### config.mk
export PLATFORM = ihp-sg13g2
export DESIGN_NAME = mem_port_arbiter
export DESIGN_NICKNAME = d
export VERILOG_FILES = /design/src/rtl/mem_port_arbiter.sv
export SDC_FILE = /design/constraint.sdc
export NUM_CORES = 1
export LEC_CHECK = 0
export ABC_AREA = 1
export BUFFER_PORTS_ARGS = -buffer_cell sg13g2_buf_2
export CAP_MARGIN = 20
export CORE_MARGIN = 22
export CORE_UTILIZATION = 30
export CTS_BUF_LIST = sg13g2_buf_8
export CTS_CLUSTER_DIAMETER = 60
export DETAILED_ROUTE_END_ITERATION = 10
export PLACE_DENSITY = 0.69
export RECOVER_POWER = 50
export SLEW_MARGIN = 25
export SYNTH_ARGS = -nofsm -noshare
export SYNTH_HDL_FRONTEND = slang
export SYNTH_SLANG_ARGS = --single-unit
### constraint.sdc
create_clock -name clk -period 2.2 [get_ports clk]
set_input_delay 0.33 -clock clk [delete_from_list [all_inputs] [get_ports clk]]
set_output_delay 0.33 -clock clk [all_outputs]
set_load 0.05 [all_outputs]
### src/rtl/mem_port_arbiter.sv
// mem_port_arbiter: shares one single-ported word memory between the
// instruction-fetch (imem) and data (dmem) request ports.
// - One grant per cycle, decided combinationally in the request cycle.
// - The read or write response comes back one cycle after the accept, and is
//   routed to the port that won.
// - Default build: dmem has fixed priority, and a starvation guard force-grants
//   imem after STARVE_MAX consecutive denials.
// - Optional macro MEM_ARB_RR_EN: ties alternate round-robin instead, and the
//   starvation guard is not built.
// - conflict_count is a saturating count of cycles in which both ports request.
module mem_port_arbiter #(
  parameter int unsigned STARVE_MAX = 4,
  parameter int unsigned CNT_W      = 16
) (
  input  logic             clk,
  input  logic             rst,
  input  logic             imemreq_val,
  output logic             imemreq_rdy,
  input  logic [31:0]      imemreq_addr,
  output logic             imemresp_val,
  output logic [31:0]      imemresp_data,
  input  logic             dmemreq_val,
  output logic             dmemreq_rdy,
  input  logic             dmemreq_type,
  input  logic [31:0]      dmemreq_addr,
  input  logic [31:0]      dmemreq_wdata,
  output logic             dmemresp_val,
  output logic [31:0]      dmemresp_rdata,
  output logic             memreq_val,
  output logic             memreq_type,
  output logic [31:0]      memreq_addr,
  output logic [31:0]      memreq_wdata,
  input  logic [31:0]      memresp_rdata,
  output logic [CNT_W-1:0] conflict_count
);

  // Owner of the response arriving next cycle; a dmem write needs no read data.
  typedef enum logic [1:0] {
    OWN_NONE = 2'd0,
    OWN_I    = 2'd1,
    OWN_DRD  = 2'd2,
    OWN_DWR  = 2'd3
  } owner_e;

  owner_e           owner_q, owner_d;
  logic [CNT_W-1:0] conflict_q, conflict_d;
  logic             grant_i_s, grant_d_s;
  logic             both_s;

  assign both_s = imemreq_val & dmemreq_val;

`ifdef MEM_ARB_RR_EN
  // 1 when the most recent grant went to imem; the reset value means dmem.
  logic last_grant_i_q, last_grant_i_d;
`else
  localparam logic [3:0] STARVE_LIM = 4'(STARVE_MAX);
  logic [3:0] starve_q, starve_d;
`endif

  // Pick the winner of this cycle from the live request valids.
  always_comb begin
    grant_i_s = 1'b0;
    grant_d_s = 1'b0;
    if (both_s) begin
`ifdef MEM_ARB_RR_EN
      if (last_grant_i_q) begin
        grant_d_s = 1'b1;
      end else begin
        grant_i_s = 1'b1;
      end
`else
      if (starve_q == STARVE_LIM) begin
        grant_i_s = 1'b1;
      end else begin
        grant_d_s = 1'b1;
      end
`endif
    end else if (imemreq_val) begin
      grant_i_s = 1'b1;
    end else if (dmemreq_val) begin
      grant_d_s = 1'b1;
    end else begin
      grant_i_s = 1'b0;
      grant_d_s = 1'b0;
    end
  end

  assign imemreq_rdy = grant_i_s;
  assign dmemreq_rdy = grant_d_s;

  // Steer the winner onto the shared memory port; drive zeros when nobody wins.
  always_comb begin
    memreq_val   = 1'b0;
    memreq_type  = 1'b0;
    memreq_addr  = 32'h0000_0000;
    memreq_wdata = 32'h0000_0000;
    if (grant_i_s) begin
      memreq_val   = 1'b1;
      memreq_type  = 1'b0;
      memreq_addr  = imemreq_addr;
      memreq_wdata = 32'h0000_0000;
    end else if (grant_d_s) begin
      memreq_val   = 1'b1;
      memreq_type  = dmemreq_type;
      memreq_addr  = dmemreq_addr;
      memreq_wdata = dmemreq_wdata;
    end else begin
      memreq_val   = 1'b0;
      memreq_type  = 1'b0;
      memreq_addr  = 32'h0000_0000;
      memreq_wdata = 32'h0000_0000;
    end
  end

  // Next-state values for the response owner and the contention counter.
  always_comb begin
    owner_d    = OWN_NONE;
    conflict_d = conflict_q;
    if (grant_i_s) begin
      owner_d = OWN_I;
    end else if (grant_d_s) begin
      owner_d = dmemreq_type ? OWN_DWR : OWN_DRD;
    end else begin
      owner_d = OWN_NONE;
    end
    if (both_s && (conflict_q != {CNT_W{1'b1}})) begin
      conflict_d = conflict_q + CNT_W'(1);
    end else begin
      conflict_d = conflict_q;
    end
  end

  // Owner and contention state; reset drops any in-flight response.
  always_ff @(posedge clk or negedge rst) begin
    if (!rst) begin
      owner_q    <= OWN_NONE;
      conflict_q <= {CNT_W{1'b0}};
    end else begin
      owner_q    <= owner_d;
      conflict_q <= conflict_d;
    end
  end

`ifdef MEM_ARB_RR_EN
  // Remember who was granted last, so that the next tie goes to the other port.
  always_comb begin
    last_grant_i_d = last_grant_i_q;
    if (grant_i_s) begin
      last_grant_i_d = 1'b1;
    end else if (grant_d_s) begin
      last_grant_i_d = 1'b0;
    end else begin
      last_grant_i_d = last_grant_i_q;
    end
  end

  // Round-robin history register; after reset the last grant counts as dmem.
  always_ff @(posedge clk or negedge rst) begin
    if (!rst) begin
      last_grant_i_q <= 1'b0;
    end else begin
      last_grant_i_q <= last_grant_i_d;
    end
  end
`else
  // Count consecutive imem denials, saturating at the force-grant threshold.
  always_comb begin
    starve_d = starve_q;
    if (!imemreq_val || grant_i_s) begin
      starve_d = 4'd0;
    end else if (starve_q < STARVE_LIM) begin
      starve_d = starve_q + 4'd1;
    end else begin
      starve_d = starve_q;
    end
  end

  // Starvation counter register.
  always_ff @(posedge clk or negedge rst) begin
    if (!rst) begin
      starve_q <= 4'd0;
    end else begin
      starve_q <= starve_d;
    end
  end
`endif

  // Route the single-cycle memory response to whichever port owns it.
  always_comb begin
    imemresp_val   = 1'b0;
    imemresp_data  = 32'h0000_0000;
    dmemresp_val   = 1'b0;
    dmemresp_rdata = 32'h0000_0000;
    case (owner_q)
      OWN_I: begin
        imemresp_val  = 1'b1;
        imemresp_data = memresp_rdata;
      end
      OWN_DRD: begin
        dmemresp_val   = 1'b1;
        dmemresp_rdata = memresp_rdata;
      end
      OWN_DWR: begin
        dmemresp_val   = 1'b1;
        dmemresp_rdata = 32'h0000_0000;
      end
      default: begin
        imemresp_val   = 1'b0;
        imemresp_data  = 32'h0000_0000;
        dmemresp_val   = 1'b0;
        dmemresp_rdata = 32'h0000_0000;
      end
    endcase
  end

  assign conflict_count = conflict_q;

endmodule
### ihp-sg13g2_excerpts/config.mk
# From ihp-sg13g2/config.mk (excerpt)
# A value set with ?= is a default, which the design's own settings replace.
export DONT_USE_CELLS += \
sg13g2_lgcp_1 \
sg13g2_sighold \
sg13g2_slgcp_1 \
sg13g2_dfrbp_2
export IO_PLACER_V ?= Metal2
export IO_PLACER_H ?= Metal3
export MIN_ROUTING_LAYER    ?= Metal2
export MAX_ROUTING_LAYER    ?= Metal5
### ihp-sg13g2_excerpts/tech.lef
# From ihp-sg13g2/lef/sg13g2_tech.lef (excerpt)
LAYER Metal2
  TYPE ROUTING ;
  DIRECTION VERTICAL ;
  PITCH 0.48 ;
  WIDTH 0.20 ;
END Metal2
LAYER Metal3
  TYPE ROUTING ;
  DIRECTION HORIZONTAL ;
  PITCH 0.42 ;
  WIDTH 0.20 ;
END Metal3
LAYER Metal4
  TYPE ROUTING ;
  DIRECTION VERTICAL ;
  PITCH 0.48 ;
  WIDTH 0.20 ;
END Metal4
LAYER Metal5
  TYPE ROUTING ;
  DIRECTION HORIZONTAL ;
  PITCH 0.42 ;
  WIDTH 0.20 ;
END Metal5
# From ihp-sg13g2/lef/sg13g2_stdcell.lef (excerpt)
SITE CoreSite
  CLASS CORE ;
  SIZE 0.48 BY 3.78 ;
END CoreSite
### ihp-sg13g2_excerpts/setRC.tcl
# From ihp-sg13g2/setRC.tcl (excerpt)
# kohm/um and pF/um, for estimates until the routed wires are extracted.
set_layer_rc -layer Metal2 -resistance 2.53519E-03 -capacitance 1.69121E-04
set_layer_rc -layer Metal3 -resistance 1.54329E-03 -capacitance 1.82832E-04
set_layer_rc -layer Metal4 -resistance 6.31424E-04 -capacitance 1.66454E-04
set_layer_rc -layer Metal5 -resistance 6.84051E-04 -capacitance 8.57431E-05
set_wire_rc -signal -resistance 2.07259E-03 -capacitance 1.73072E-04
set_wire_rc -clock -resistance 2.48603E-03 -capacitance 1.44812E-04
### ihp-sg13g2_excerpts/cells.lib
/* An excerpt, not the whole library; the values are those that the flow read. It holds, for a
   selection of cell families, the type with the most instances after synthesis of the first run.
   Some cells of the worst setup path after synthesis of the first run are included. Some of that
   path's arcs have their delay table, with only the index points near the path's slews and loads.
   Everything else is left out. */
/* ihp-sg13g2/lib/sg13g2_stdcell_typ_1p20V_25C.lib */
library (sg13g2_stdcell_typ_1p20V_25C) {
  delay_model : table_lookup;
  capacitive_load_unit (1,pf);
  leakage_power_unit : "1pW";
  time_unit : "1ns";
  voltage_unit : "1V";
  nom_temperature : 25;
  nom_voltage : 1.2;
  operating_conditions (sg13g2_stdcell_typ_1p20V_25C) {
    process : 1;
    temperature : 25;
    voltage : 1.2;
  }
  lu_table_template (TIMING_DELAY_7x7ds1) {
    variable_1 : input_net_transition;
    variable_2 : total_output_net_capacitance;
  }
  cell (sg13g2_buf_8) {
    area : 23.5872;
    pin (X) {
      direction : "output";
      function : "A";
      timing () {
        related_pin : "A";
        timing_sense : positive_unate;
        timing_type : combinational;
        cell_rise (TIMING_DELAY_7x7ds1) {
          index_1 ("0.0186, 0.0966");
          index_2 ("0.001, 0.1872");
          values ( \
            "0.0558704, 0.128711", \
            "0.0936785, 0.167695" \
          );
        }
      }
    }
    pin (A) {
      direction : "input";
      capacitance : 0.00856578;
    }
  }
  cell (sg13g2_dfrbpq_1) {
    area : 48.9888;
    pin (Q) {
      direction : "output";
      function : "IQ";
      timing () {
        related_pin : "CLK";
        timing_sense : non_unate;
        timing_type : rising_edge;
        cell_rise (TIMING_DELAY_7x7ds1) {
          index_1 ("0.0186, 0.0966");
          index_2 ("0.039, 0.0648, 0.108, 0.18");
          values ( \
            "0.264872, 0.336742, 0.456284, 0.655461", \
            "0.303134, 0.374646, 0.494267, 0.693571" \
          );
        }
      }
    }
    pin (CLK) {
      direction : "input";
      capacitance : 0.00276968;
    }
    pin (D) {
      direction : "input";
      capacitance : 0.00141962;
    }
    pin (RESET_B) {
      direction : "input";
      capacitance : 0.00508666;
    }
    ff (IQ,IQN) {
      clear : "RESET_B'";
      clocked_on : "CLK";
      next_state : "D";
    }
  }
  cell (sg13g2_inv_1) {
    area : 5.4432;
    cell_leakage_power : 63.0032;
    pin (Y) {
      direction : "output";
      function : "!(A)";
    }
    pin (A) {
      direction : "input";
      capacitance : 0.00286745;
    }
  }
  cell (sg13g2_nand2_1) {
    area : 7.2576;
    cell_leakage_power : 81.2456;
    pin (Y) {
      direction : "output";
      function : "!(A*B)";
      timing () {
        related_pin : "A";
        timing_sense : negative_unate;
        timing_type : combinational;
        cell_rise (TIMING_DELAY_7x7ds1) {
          index_1 ("0.0186, 0.0966");
          index_2 ("0.001, 0.0234, 0.039");
          values ( \
            "0.022718, 0.0868603, 0.130096", \
            "0.0437056, 0.129513, 0.174291" \
          );
        }
      }
    }
    pin (A) {
      direction : "input";
      capacitance : 0.00288593;
    }
    pin (B) {
      direction : "input";
      capacitance : 0.00297812;
    }
  }
  cell (sg13g2_nor2_1) {
    area : 7.2576;
    cell_leakage_power : 82.9235;
    pin (Y) {
      direction : "output";
      function : "!(A+B)";
    }
    pin (A) {
      direction : "input";
      capacitance : 0.00304068;
    }
    pin (B) {
      direction : "input";
      capacitance : 0.00291906;
    }
  }
  cell (sg13g2_nor3_2) {
    area : 16.3296;
    pin (Y) {
      direction : "output";
      function : "!(A+B+C)";
      timing () {
        related_pin : "C";
        timing_sense : negative_unate;
        timing_type : combinational;
        cell_rise (TIMING_DELAY_7x7ds1) {
          index_1 ("0.0186, 0.0966, 0.174, 0.3294");
          index_2 ("0.001, 0.0468");
          values ( \
            "0.0462979, 0.253526", \
            "0.0695274, 0.282839", \
            "0.0837911, 0.313448", \
            "0.103388, 0.372808" \
          );
        }
      }
    }
    pin (A) {
      direction : "input";
      capacitance : 0.00575969;
    }
    pin (B) {
      direction : "input";
      capacitance : 0.0057518;
    }
    pin (C) {
      direction : "input";
      capacitance : 0.00557185;
    }
  }
  cell (sg13g2_o21ai_1) {
    area : 9.072;
    cell_leakage_power : 126.64;
    pin (Y) {
      direction : "output";
      function : "!((A1+A2)*B1)";
    }
    pin (A1) {
      direction : "input";
      capacitance : 0.00337155;
    }
    pin (A2) {
      direction : "input";
      capacitance : 0.0033406;
    }
    pin (B1) {
      direction : "input";
      capacitance : 0.00320963;
    }
  }
}
# Word level (Yosys, flattened, before mapping)
# Index checks and enable logic that the tools add are counted.
[word_totals] ff_bits=22 elab_cells=41 in_bits=133 output_inout_bits=150
[classes] magnitude_cmp=1 n_addsub=2 n_eq_ne=5 mux=24 bitwise=1 n_reduce_logical=5
[op_table] op="2-to-1 mux 32 bit" count=6
[op_table] op="adder 16 x 1 -> 16 bit, second input constant" count=1
[op_table] op="inequality test 16 bit, second input constant" count=1
[op_table] op="2-to-1 mux 1 bit" count=14
[op_table] op="2-to-1 mux 4 bit" count=2
[op_table] op="adder 4 x 1 -> 4 bit, second input constant" count=1
[op_table] op="equality test 2 bit, second input constant" count=2
[op_table] op="equality test 4 x 3 -> 1 bit, second input constant" count=1
[op_table] op="less-than comparator 4 x 3 -> 1 bit, second input constant" count=1
[op_table] op="2-to-1 mux 2 bit" count=2
[op_table] op="equality test 2 x 1 -> 1 bit, second input constant" count=1
[op_table] op="nonzero test 2 bit" count=1
[op_table] op="OR reduction 2 bit" count=1
[op_table] op="AND 1 bit" count=1
[op_table] op="logical AND 1 bit" count=1
[op_table] op="logical NOT 1 bit" count=1
[op_table] op="logical OR 1 bit" count=1

# Depth between registers and ports, before layout
# Gate-level depths: netlist of the first run.
[depth] ltp_word=5 depth_mapped=11 depth_no_buf=11

# Worst setup path before layout of the first run
# Ideal clock, no wire load.
[synth_path] path_type="reg2reg" startpoint="reg conflict_q[0], in the netlist conflict_count[0]" endpoint="reg conflict_q[9], in the netlist conflict_count[9]" t_arrival_ns=1.714 path_buffers=1 path_stages_with_launch=12 path_slack_ns=0.368 required_time_ns=2.082 synth_period_minus_slack_ns=1.832 setup_ns=0.118 cell_sequence="dfrbpq_1 -> nand2_2 -> nor3_2 -> nand4_1 -> nor3_2 -> nand3_1 -> nor3_2 -> nand3_1 -> nand2_2 -> buf_8 -> nand2_2 -> nand2_1"
[synth_between] elab_chain_len=2 elab_cells_between_ends=3 classes_between="add/sub: 1; eq/ne: 1; reduce/logical: 1"
[synth_lines] item="from (decl)" line="46" source="logic [CNT_W-1:0] conflict_q, conflict_d;"
[synth_lines] item="from (signal assigned)" line="137" source="conflict_q <= {CNT_W{1'b0}};"
[synth_lines] item="from (signal assigned)" line="140" source="conflict_q <= conflict_d;"
[synth_lines] item="branches (longest 2 deep; another with adder 16 x 1 -> 16 bit)"
# Several ways; the timed one is not identified.
# A chain may end at the register's enable or synchronous reset.

# Final worst setup path of the first run
[layout_path] startpoint="reg conflict_q[0], in the netlist conflict_count[0]" endpoint="reg conflict_q[6], in the netlist conflict_count[6]"
# The elaborated chain is that of the path after synthesis.

# Cells and area after synthesis of the first run, for the excerpt's cell types
[synth_cell_usage] lib_cell="inv_1" count=85 total_area_um2=462.7
[synth_cell_usage] lib_cell="nor2_1" count=75 total_area_um2=544.3
[synth_cell_usage] lib_cell="nand2_1" count=63 total_area_um2=457.2
[synth_cell_usage] lib_cell="o21ai_1" count=36 total_area_um2=326.6
[synth_cell_usage] lib_cell="dfrbpq_1" count=22 total_area_um2=1077.8
[synth_cell_usage] lib_cell="nor3_2" count=3 total_area_um2=49.0
[synth_cell_usage] lib_cell="buf_8" count=1 total_area_um2=23.6
[synth_cell_usage] lib_cell="types not in the excerpt (14)" count=103 total_area_um2=972.5
[synth_cell_usage] lib_cell="total" count=388 total_area_um2=3913.7

# Slew, load and delay along the worst setup path after synthesis of the first run
# Ideal clock, no wire load.
[synth_launch] path_type="reg2reg" launch_clock_arrival_ns=0.0000
[synth_arcs] lib_cell="dfrbpq_1" pins="CLK->Q" edge_in_out="rise->rise" in_slew_ns=0.0000 fanout=5 load_cap_pF=0.0704 arc_delay_ns=0.3431 out_arrival_ns=0.3431
[synth_arcs] lib_cell="nand2_2" pins="A->Y" edge_in_out="rise->fall" in_slew_ns=0.2914 fanout=3 load_cap_pF=0.0136 arc_delay_ns=0.1210 out_arrival_ns=0.4641
[synth_arcs] lib_cell="nor3_2" pins="C->Y" edge_in_out="fall->rise" in_slew_ns=0.0943 fanout=5 load_cap_pF=0.0170 arc_delay_ns=0.1434 out_arrival_ns=0.6075
[synth_arcs] lib_cell="nand4_1" pins="A->Y" edge_in_out="rise->fall" in_slew_ns=0.1491 fanout=3 load_cap_pF=0.0136 arc_delay_ns=0.2064 out_arrival_ns=0.8139
[synth_arcs] lib_cell="nor3_2" pins="C->Y" edge_in_out="fall->rise" in_slew_ns=0.2088 fanout=4 load_cap_pF=0.0141 arc_delay_ns=0.1565 out_arrival_ns=0.9704
[synth_arcs] lib_cell="nand3_1" pins="A->Y" edge_in_out="rise->fall" in_slew_ns=0.1477 fanout=4 load_cap_pF=0.0156 arc_delay_ns=0.1842 out_arrival_ns=1.1546
[synth_arcs] lib_cell="nor3_2" pins="C->Y" edge_in_out="fall->rise" in_slew_ns=0.1781 fanout=2 load_cap_pF=0.0059 arc_delay_ns=0.1091 out_arrival_ns=1.2637
[synth_arcs] lib_cell="nand3_1" pins="A->Y" edge_in_out="rise->fall" in_slew_ns=0.0972 fanout=5 load_cap_pF=0.0166 arc_delay_ns=0.1725 out_arrival_ns=1.4362
[synth_arcs] lib_cell="nand2_2" pins="A->Y" edge_in_out="fall->rise" in_slew_ns=0.1825 fanout=5 load_cap_pF=0.0204 arc_delay_ns=0.0982 out_arrival_ns=1.5344
[synth_arcs] lib_cell="buf_8" pins="A->X" edge_in_out="rise->rise" in_slew_ns=0.0797 fanout=10 load_cap_pF=0.0568 arc_delay_ns=0.1076 out_arrival_ns=1.6420
[synth_arcs] lib_cell="nand2_2" pins="A->Y" edge_in_out="rise->fall" in_slew_ns=0.0436 fanout=1 load_cap_pF=0.0028 arc_delay_ns=0.0388 out_arrival_ns=1.6808
[synth_arcs] lib_cell="nand2_1" pins="A->Y" edge_in_out="fall->rise" in_slew_ns=0.0518 fanout=1 load_cap_pF=0.0014 arc_delay_ns=0.0330 out_arrival_ns=1.7138
[synth_path_end] t_arrival_ns=1.7138 required_time_ns=2.0816 path_slack_ns=0.3678

==> flow_summary_export.csv, run 1 <==
group,metric,value,unit
placed_design,place_hpwl,15840,um
sta,slew_violations,0,
critical_path,worst-setup-path-type,"reg -> reg",
clock_tree,clk-insertion-delay-late,0.14,ns
pwr,share_comb_of_total_power,0.423,
clock_tree,postCtsHoldBufs,0,
finish,fin_nets,826,
pwr,max-vdd-ir-drop,7.515,mV
yosys,ys_seq_elements,22,
critical_path,critPathCapture,"conflict_count[6]$_DFFE_PN0P_",
critical_path,critPathMaxFanout,8,
route,drc,0,
critical_path,worstSetupStartpoint,"conflict_count[0]$_DFFE_PN0P_",
die,core_area,0.01290,mm2
sta,fin_setup_tns,0,ns
sta,fmax,521.1,MHz
yosys,synthCells,388,
placed_design,finalWeightedCongestion,0.7029,
yosys,synth_area,0.003914,mm2
critical_path,ff2ff_path_depth,11,
clock_tree,cts_setup_buffers,0,
clock_tree,cts-resized-gates,0,
sta,fin_crit,1.919,ns
global_routing,grt.overflow.total,0,
die,die_area,0.02503,mm2
clock_tree,cts_root_buffer,"buf_8",
die,die_height,158.2,um
clock_tree,cts_tree,"built",
pwr,p_leak,422.1,nW
critical_path,end_kind,"register",
die,rows,30,
critical_path,start_kind,"register",
route,drt-initial-drc-count,123,
clock_tree,numCtsBuffers,5,
sta,worst_pin_slew,0.2457,ns
finish,finalInstanceArea,0.006586,mm2
global_routing,grt_use_total,0.09056,
hold_path,whs_path_depth,2,
clock_tree,cts.clk_slew.worst_paths,0.03,ns
clock_tree,h-tree-depth,2,
route,drt-pass1-iter-count,4,
yosys,ys_seq_area_frac,0.2754,
finish,syn2layout_area_growth,68.29,%
route,wire_per_inst,25.09,um
critical_path,r2r_slack,0.28,ns
critical_path,arrival,1.94,ns
pwr,swShare,0.3762,
route,routed_wirelength,17390,um
yosys,synth_top_cell_by_area,"dfrbpq_1",
placed_design,placed_cell_area,0.006572,mm2
die,tap-cell-count,0,
pwr,p_sw,0.5810,mW
global_routing,grt_max_degree,9,
sta,drv_fanout,0,
pwr,seqPwrFrac,0.400,
critical_path,r2r_start,"conflict_count[0]$_DFFE_PN0P_",
hold_path,hold_class,"reg -> reg",
yosys,avgSynthCellArea,10.09,um2
sta,relSlewSlack,0.9020,
critical_path,r2r_end,"conflict_count[6]$_DFFE_PN0P_",
finish,diodes,0,
sta,skew,0.002594,ns
die,fp.dieW,158.2,um
route,route.metal4.wl,46,um
route,drt-metal2-wl,8036,um
finish,drive_gt1_frac,0.3348,
route,wl_metal3,9301,um
die,ios,283,
sta,grt_setup_unrepaired,"false",
pwr,power.total,1.545,mW
yosys,synth_cell_type_count,21,
die,start_util,0.3034,
route,drtAntennaViolNets,0,
pwr,power_density,234.5,mW/mm2
pwr,intPower,0.9631,mW
sta,setup_viol,0,
pwr,p_clk_frac,0.177,
route,drt-vias-per-instance,4.538,
global_routing,grt_pass1_vias,3229,
clock_tree,clock-sinks,22,
global_routing,antenna_found_initial,0,
critical_path,required,2.22,ns
yosys,synthTopCellsByArea,"dfrbpq_1 28%, nor2_1 14%, inv_1 12%",
outcome,outcome,"finished, final reports clean",
flow_run,maxCapViolCount,0,
yosys,yosysWarningCount,1,
placed_design,port_buffers,282,
yosys,yosysTopAreaCellShare,0.2754,
route,dr_total_vias,3145,
yosys,synth.net_count,521,
clock_tree,cts_buffer_depth,2,
sta,hold_violations,0,
global_routing,grt_pass1_wl,24180,um
sta,post-route-period-util,0.8723,
[critical path, cell delays in order (launching register included)]
cell and delay, ns:
dfrbpq_1 0.24, nand2_2 0.10, nor3_2 0.16, nand4_1 0.21, nor3_2 0.16, nand3_1 0.22
nor3_2 0.12, nand3_1 0.14, buf_1 0.15, buf_1 0.17, nand3_1 0.07, nand2_1 0.06
[Yosys cell counts]
master	number
a21o_1	1
a21oi_1	6
buf_1	17
buf_2	1
buf_8	1
dfrbpq_1	22
inv_1	85
nand2_1	63
nand2_2	12
nand2b_1	1
nand3_1	17
nand3b_1	1
nand4_1	1
nor2_1	75
nor2b_1	37
nor3_1	1
nor3_2	3
o21ai_1	36
or2_1	1
xnor2_1	4
xor2_1	3
[cell families (layout without fill, tap and decap cells)]
kind of cell / count (synthesis) / in the layout / synth area share
buffers and inverters: 104 / 409 / 0.1581
xor gates and xnor gates: 7 / 7 / 0.02596
DFF: 22 / 22 / 0.2754
AOI/OAI and AO/OA: 43 / 43 / 0.1006
and+or+nand+nor: 212 / 212 / 0.4400
[metrics by stage]
step | setup WS, ns | cells | utilization | hold WS, ns
2_1_floorplan | 0.3678 | 388 | - | 0.2506
3_3_place_gp | 0.3818 | 684 | 0.5094 | 0.2650
3_5_place_dp | 0.2674 | 684 | 0.5094 | 0.2614
4_1_cts | 0.2358 | 691 | 0.5194 | 0.2705
5_1_grt | 0.01990 | 693 | 0.5105 | 0.2803
6_report | 0.2810 | 693 | 0.5105 | 0.2671
[area by class of cell]
type | count | area [um2]
Clock buffer | 5 | 117.9
Clock inverter | 2 | 10.89
Fill cell | 859 | 6314
Inverter | 85 | 462.7
Multi-Input combinational cell | 262 | 2217
Sequential cell | 22 | 1078
Timing Repair Buffer | 317 | 2700
[sequential cells by signal, indices dropped and copies added (netlist names)]
signal / count
conflict_count: 16
starve_q: 4
owner_q: 2
[layer usage]
layer	vias up	track usage	share of wire
Metal1	1767	-	-
Metal2	1364	0.1940	0.46
Metal3	14	0.1701	0.54
Metal4	0	0	0.0026
Metal5	-	0	0
[worst min path at each step]
stage	from	to	slack, ns
after floorplan	starve_q[3]$_DFFE_PN0P_	starve_q[3]$_DFFE_PN0P_	0.25
after global placement	starve_q[3]$_DFFE_PN0P_	starve_q[3]$_DFFE_PN0P_	0.26
after detailed placement	starve_q[3]$_DFFE_PN0P_	starve_q[3]$_DFFE_PN0P_	0.26
after CTS	starve_q[3]$_DFFE_PN0P_	starve_q[3]$_DFFE_PN0P_	0.27
after global routing	starve_q[3]$_DFFE_PN0P_	starve_q[3]$_DFFE_PN0P_	0.28
final	starve_q[3]$_DFFE_PN0P_	starve_q[3]$_DFFE_PN0P_	0.27
[cells in the final DEF (no fill, tap or decap), types with 12 or more instances in the layout]
cell	synthesis	routed
buf_2	1	211
nand3_1	17	17
buf_1	17	105
o21ai_1	36	36
nor2b_1	37	37
nor2_1	75	75
nand2_2	12	12
dfrbpq_1	22	22
nand2_1	63	63
inv_1	85	87
[power by group through the flow]
stage	clock network, mW	registers, mW	logic [mW]
final	0.273	0.618	0.654
after global routing	0.291	0.624	0.694
after CTS	0.278	0.619	0.677
after detailed placement	0	0.624	0.675
after global placement	0	0.622	0.669
after floorplan	0	0.677	0.367
No activity file was read; power rests on OpenSTA's default activity.
==> inputs of run 2 (changes only) <==
- CTS_BUF_LIST: sg13g2_buf_8 -> default
==> run 2 against run 1 <==
Clock power fell by 35%; flip-flop and latch count did not move; worst hold slack better by 0.0042 ns; core utilization down 0.34 points; global-route usage did not move; first-iteration DRC count grew 4.1%; clock skew up 0.0018 ns; fmax decreased by 0.23%; final cell count is the same; critical path type unchanged; largest power group unchanged.
==> flow_summary_export.csv, run 2 (synthesized netlist as in run 1, its figures left out) <==
group,metric,value,unit
hold_path,hold_class,"reg -> reg",
clock_tree,cts_tree,"built",
route,drt-vias-per-instance,4.538,
critical_path,end_kind,"register",
pwr,swShare,0.3931,
pwr,p_clk_frac,0.122,
outcome,outcome,"finished, final reports clean",
critical_path,r2r_slack,0.28,ns
pwr,p_leak,422.8,nW
sta,grt_setup_unrepaired,"false",
clock_tree,clock-sinks,22,
sta,drv_fanout,0,
critical_path,required,2.27,ns
sta,finalWorstSetupSlack,0.2765,ns
die,start_util,0.3034,
sta,setup_viol,0,
global_routing,grt_pass1_vias,3232,
sta,slew_violations,0,
clock_tree,cts_root_buffer,"buf_4",
sta,post-route-period-util,0.8743,
pwr,power_density,221.0,mW/mm2
route,wire_per_inst,25.09,um
sta,relSlewSlack,0.9020,
pwr,p_sw,0.5685,mW
route,drt-initial-drc-count,128,
pwr,seqPwrFrac,0.426,
clock_tree,cts.clk_slew.worst_paths,0.04,ns
critical_path,start_kind,"register",
die,fp.dieW,158.2,um
flow_run,maxCapViolCount,0,
pwr,intPower,0.8773,mW
route,route.metal4.wl,47,um
route,drtAntennaViolNets,0,
clock_tree,clk-insertion-delay-late,0.19,ns
sta,fmax,519.9,MHz
finish,layout_commonest_cell,"buf_2",
finish,fin_nets,826,
global_routing,grt_use_total,0.09056,
clock_tree,h-tree-depth,2,
die,ios,283,
critical_path,critPathMaxFanout,8,
die,die_area,0.02503,mm2
placed_design,pre_cts_slack,0.2674,ns
die,rows,30,
placed_design,finalWeightedCongestion,0.7029,
pwr,power.total,1.446,mW
global_routing,grt_max_degree,9,
sta,skew,0.004373,ns
route,routed_wirelength,17380,um
clock_tree,numCtsBuffers,5,
route,drt-metal2-wl,8028,um
global_routing,grt.overflow.total,0,
global_routing,antenna_found_initial,0,
clock_tree,cts_setup_buffers,0,
finish,drive_gt1_frac,0.3362,
critical_path,arrival,2.00,ns
die,tap-cell-count,0,
clock_tree,cts-resized-gates,0,
clock_tree,cts_buffer_depth,2,
sta,hold_violations,0,
sta,fin_crit,1.923,ns
route,wl_metal3,9308,um
sta,holdWs,0.2713,ns
sta,fin_setup_tns,0,ns
route,drt-pass1-iter-count,4,
die,die_height,158.2,um
die,core_area,0.01290,mm2
global_routing,grt_pass1_wl,24180,um
critical_path,worst-setup-path-type,"reg -> reg",
finish,diodes,0,
placed_design,place_hpwl,15840,um
clock_tree,postCtsHoldBufs,0,
sta,worst_pin_slew,0.2457,ns
pwr,max-vdd-ir-drop,5.934,mV
placed_design,port_buffers,282,
pwr,share_comb_of_total_power,0.452,
finish,syn2layout_area_growth,67.18,%
route,drc,0,
finish,final_cell_mix,"212 x buf_2, 104 x buf_1, 87 x inv_1, 75 x nor2_1, 63 x nand2_1",
finish,largest_register_ff_count,16,
route,dr_total_vias,3145,
## run 2: final timing paths
kind                                               start                             to  cells past startpoint
setup reg to reg           conflict_count[0]$_DFFE_PN0P_  conflict_count[6]$_DFFE_PN0P_                     11
min in group asynchronous                            rst        starve_q[2]$_DFFE_PN0P_                      2
hold reg to reg                  starve_q[3]$_DFFE_PN0P_        starve_q[3]$_DFFE_PN0P_                      2
setup / recovery           conflict_count[0]$_DFFE_PN0P_  conflict_count[6]$_DFFE_PN0P_                     11
max in group asynchronous                            rst  conflict_count[6]$_DFFE_PN0P_                      3
hold / removal                   starve_q[3]$_DFFE_PN0P_        starve_q[3]$_DFFE_PN0P_                      2
## run 2: power by group through the flow
stage	clock [mW]	sequential, mW	combinational, mW
global route	0.195	0.621	0.695
finish	0.177	0.615	0.654
detailed placement	0	0.624	0.675
CTS	0.182	0.617	0.677
floorplan	0	0.677	0.367
global placement	0	0.622	0.669
## run 2: critical path, stage by stage, from the launching register on
cell	delay [ns]
dfrbpq_1	0.25
nand2_2	0.10
nor3_2	0.16
nand4_1	0.21
nor3_2	0.16
nand3_1	0.22
nor3_2	0.12
nand3_1	0.14
buf_1	0.15
buf_1	0.16
nand3_1	0.06
nand2_1	0.06
## run 2: area by class of cell
cell class                 instances  area, um2
fill                             862       6358
inverter                          85      462.7
timing repair buffer             317       2702
clock inverter                     2      10.89
sequential                        22       1078
clock buffer                       5      72.58
multi-input combinational        262       2217
## run 2: stage by stage
step	utilization	cells	cell area, um2
6_report	0.5072	693	6543
5_1_grt	0.5072	693	6543
4_1_cts	0.5159	691	6655
3_5_place_dp	0.5094	684	6572
3_3_place_gp	0.5094	684	6572
2_1_floorplan	-	388	3914
## run 2: routing by layer
| metal | vias up | track usage | share of wire |
|---|---|---|---|
| Metal5 | - | 0 | 0 |
| Metal2 | 1364 | 0.1940 | 0.46 |
| Metal3 | 16 | 0.1701 | 0.54 |
| Metal4 | 0 | 0 | 0.0027 |
| Metal1 | 1765 | - | - |
==> inputs of run 3 (changes only) <==
- BUFFER_PORTS_ARGS: -buffer_cell sg13g2_buf_2 -> default
- CORE_UTILIZATION: 30 -> 40
- DONT_BUFFER_PORTS: default -> 1
- PLACE_DENSITY: 0.69 -> default
==> run 3 against run 2 <==
Highest routed layer unchanged; sequential power down 2%; final cell count down 33%; fmax rose by 0.87%; largest power group is now sequential cells; clock power is essentially flat; global-route usage decreased by 0.16 points; sequential share of layout area rose by 7.7 points; total power is 10% lower; worst hold slack lost 0.037 ns; largest cell class is now multi-input combinational cells; design area down 32%.
==> flow_summary_export.csv, run 3 (synthesized netlist as in run 1, its figures left out) <==
group,metric,value,unit
critical_path,r2r_start,"conflict_count[1]$_DFFE_PN0P_",
finish,fill_cells,621,
route,drt-initial-drc-count,140,
finish,diodes,0,
placed_design,place_hpwl,12980,um
critical_path,r2r_end,"conflict_count[4]$_DFFE_PN0P_",
global_routing,antenna_found_initial,0,
clock_tree,cts_setup_buffers,0,
route,wire_per_inst,30.53,um
global_routing,grt_use_total,0.08892,
sta,fin_setup_tns,0,ns
sta,drv_fanout,0,
global_routing,grt.overflow.total,0,
clock_tree,clock-sinks,22,
sta,post-route-period-util,0.8668,
critical_path,max_stage_delay,0.24,ns
route,drc,0,
finish,final_cell_mix,"87 x inv_1, 84 x buf_1, 75 x nor2_1, 63 x nand2_1, 37 x nor2b_1",
critical_path,critPathMaxFanout,8,
clock_tree,cts-resized-gates,0,
finish,drive_gt1_frac,0.04555,
placed_design,finalWeightedCongestion,0.7723,
sta,slew_violations,0,
clock_tree,clk-insertion-delay-late,0.19,ns
clock_tree,numCtsBuffers,5,
die,core_area,0.009299,mm2
critical_path,crit_family,"simple AND/OR/NAND/NOR gates",
sta,worst_pin_slew,0.6282,ns
critical_path,cpMostUsedCell,"nor3_2",
route,wl_metal3,6805,um
critical_path,required,2.27,ns
sta,relSlewSlack,0.7494,
route,drt-vias-per-instance,5.273,
critical_path,worst_path_max_delay_cell,"nand4_1",
finish,layout_commonest_cell,"inv_1",
global_routing,grt_max_degree,23,
die,die_height,142.9,um
global_routing,grt_pass1_wl,19170,um
finish,largest_register_ff_count,16,
sta,hold_violations,0,
die,start_util,0.4209,
sta,grt_setup_unrepaired,"false",
route,dr_total_vias,2431,
hold_path,hold_class,"in -> async",
clock_tree,cts_tree,"built",
critical_path,start_kind,"register",
route,drtAntennaViolNets,0,
clock_tree,cts_root_buffer,"buf_4",
clock_tree,h-tree-depth,2,
route,route.metal4.wl,255,um
placed_design,port_buffers,0,
global_routing,grt_pass1_vias,2402,
pwr,p_leak,309.2,nW
die,fp.dieW,142.9,um
critical_path,r2r_slack,0.29,ns
die,ios,283,
finish,syn2layout_area_growth,13.95,%
die,die_area,0.02042,mm2
critical_path,arrival,1.98,ns
critical_path,ff2ff_path_depth,11,
die,rows,25,
placed_design,pre_cts_slack,0.3114,ns
sta,fmax,524.4,MHz
sta,fin_crit,1.907,ns
sta,finalWorstSetupSlack,0.2930,ns
placed_design,placed_cell_area,0.004376,mm2
route,drt-metal2-wl,7011,um
finish,multi_input_area,0.002217,mm2
critical_path,worst-setup-path-type,"reg -> reg",
clock_tree,cts.clk_slew.worst_paths,0.04,ns
critical_path,end_kind,"register",
sta,skew,0.005142,ns
critical_path,critical_path_buf_inv_count,1,
finish,finalInstanceArea,0.004460,mm2
pwr,power_density,290.9,mW/mm2
die,tap-cell-count,0,
finish,regArea,0.001078,mm2
pwr,power.total,1.297,mW
route,routed_wirelength,14070,um
clock_tree,postCtsHoldBufs,0,
pwr,max-vdd-ir-drop,3.935,mV
critical_path,path_cells,"nand2_2 -> nor3_2 -> nand4_1 -> nor3_2 -> nand3_1 -> nor3_2 -> nand3_1 -> nand2_2 -> buf_2 -> nand2_1 -> nand2_1",
finish,fin_nets,594,
flow_run,maxCapViolCount,0,
outcome,outcome,"finished, final reports clean",
route,drt-pass1-iter-count,4,
clock_tree,cts_buffer_depth,2,
sta,setup_viol,0,
-- run 3: worst register-to-register path, stage delays in order, from the launching register on --
cell and delay [ns]:
dfrbpq_1 0.20, nand2_2 0.08, nor3_2 0.16, nand4_1 0.24, nor3_2 0.17, nand3_1 0.23, nor3_2 0.12, nand3_1 0.14
nand2_2 0.16, buf_2 0.18, nand2_1 0.07, nand2_1 0.04
-- run 3: per-stage QoR --
step                      hold slack [ns]    util  cells
after floorplan                    0.2506       -    388
after global placement             0.2613  0.4706    454
after detailed placement           0.2669  0.4706    454
after CTS                          0.2371  0.4796    461
after global routing               0.2282  0.4796    461
final                              0.2343  0.4796    461
-- run 3: where the power goes --
| group | internal, mW | switching, mW |
|---|---|---|
| combinational | 0.100 | 0.423 |
| clock | 0.0865 | 0.0874 |
| sequential | 0.588 | 0.0128 |
| total | 0.774 | 0.523 |
-- run 3: how the worst max path moves through the flow --
stage / cells after the start / end / startpoint
CTS: 11 / conflict_count[4]$_DFFE_PN0P_ / conflict_count[1]$_DFFE_PN0P_
finish: 11 / conflict_count[4]$_DFFE_PN0P_ / conflict_count[1]$_DFFE_PN0P_
floorplan: 11 / conflict_count[9]$_DFFE_PN0P_ / conflict_count[0]$_DFFE_PN0P_
global placement: 11 / conflict_count[5]$_DFFE_PN0P_ / conflict_count[1]$_DFFE_PN0P_
detailed placement: 11 / conflict_count[12]$_DFFE_PN0P_ / conflict_count[1]$_DFFE_PN0P_
global route: 11 / conflict_count[5]$_DFFE_PN0P_ / conflict_count[1]$_DFFE_PN0P_
-- run 3: area by class of cell --
cell class | count | share of cell area
Clock buffer | 5 | 0.01627
Clock inverter | 2 | 0.002441
Inverter | 85 | 0.1037
Multi-Input combinational cell | 262 | 0.4972
Sequential cell | 22 | 0.2417
Timing Repair Buffer | 85 | 0.1387
-- run 3: per-layer routing --
layer / vias up / GRT usage / share of wire
Metal1: 1299 / - / -
Metal5: - / 0 / 0
Metal3: 49 / 0.1491 / 0.48
Metal4: 0 / 0.002107 / 0.018
Metal2: 1083 / 0.2124 / 0.50
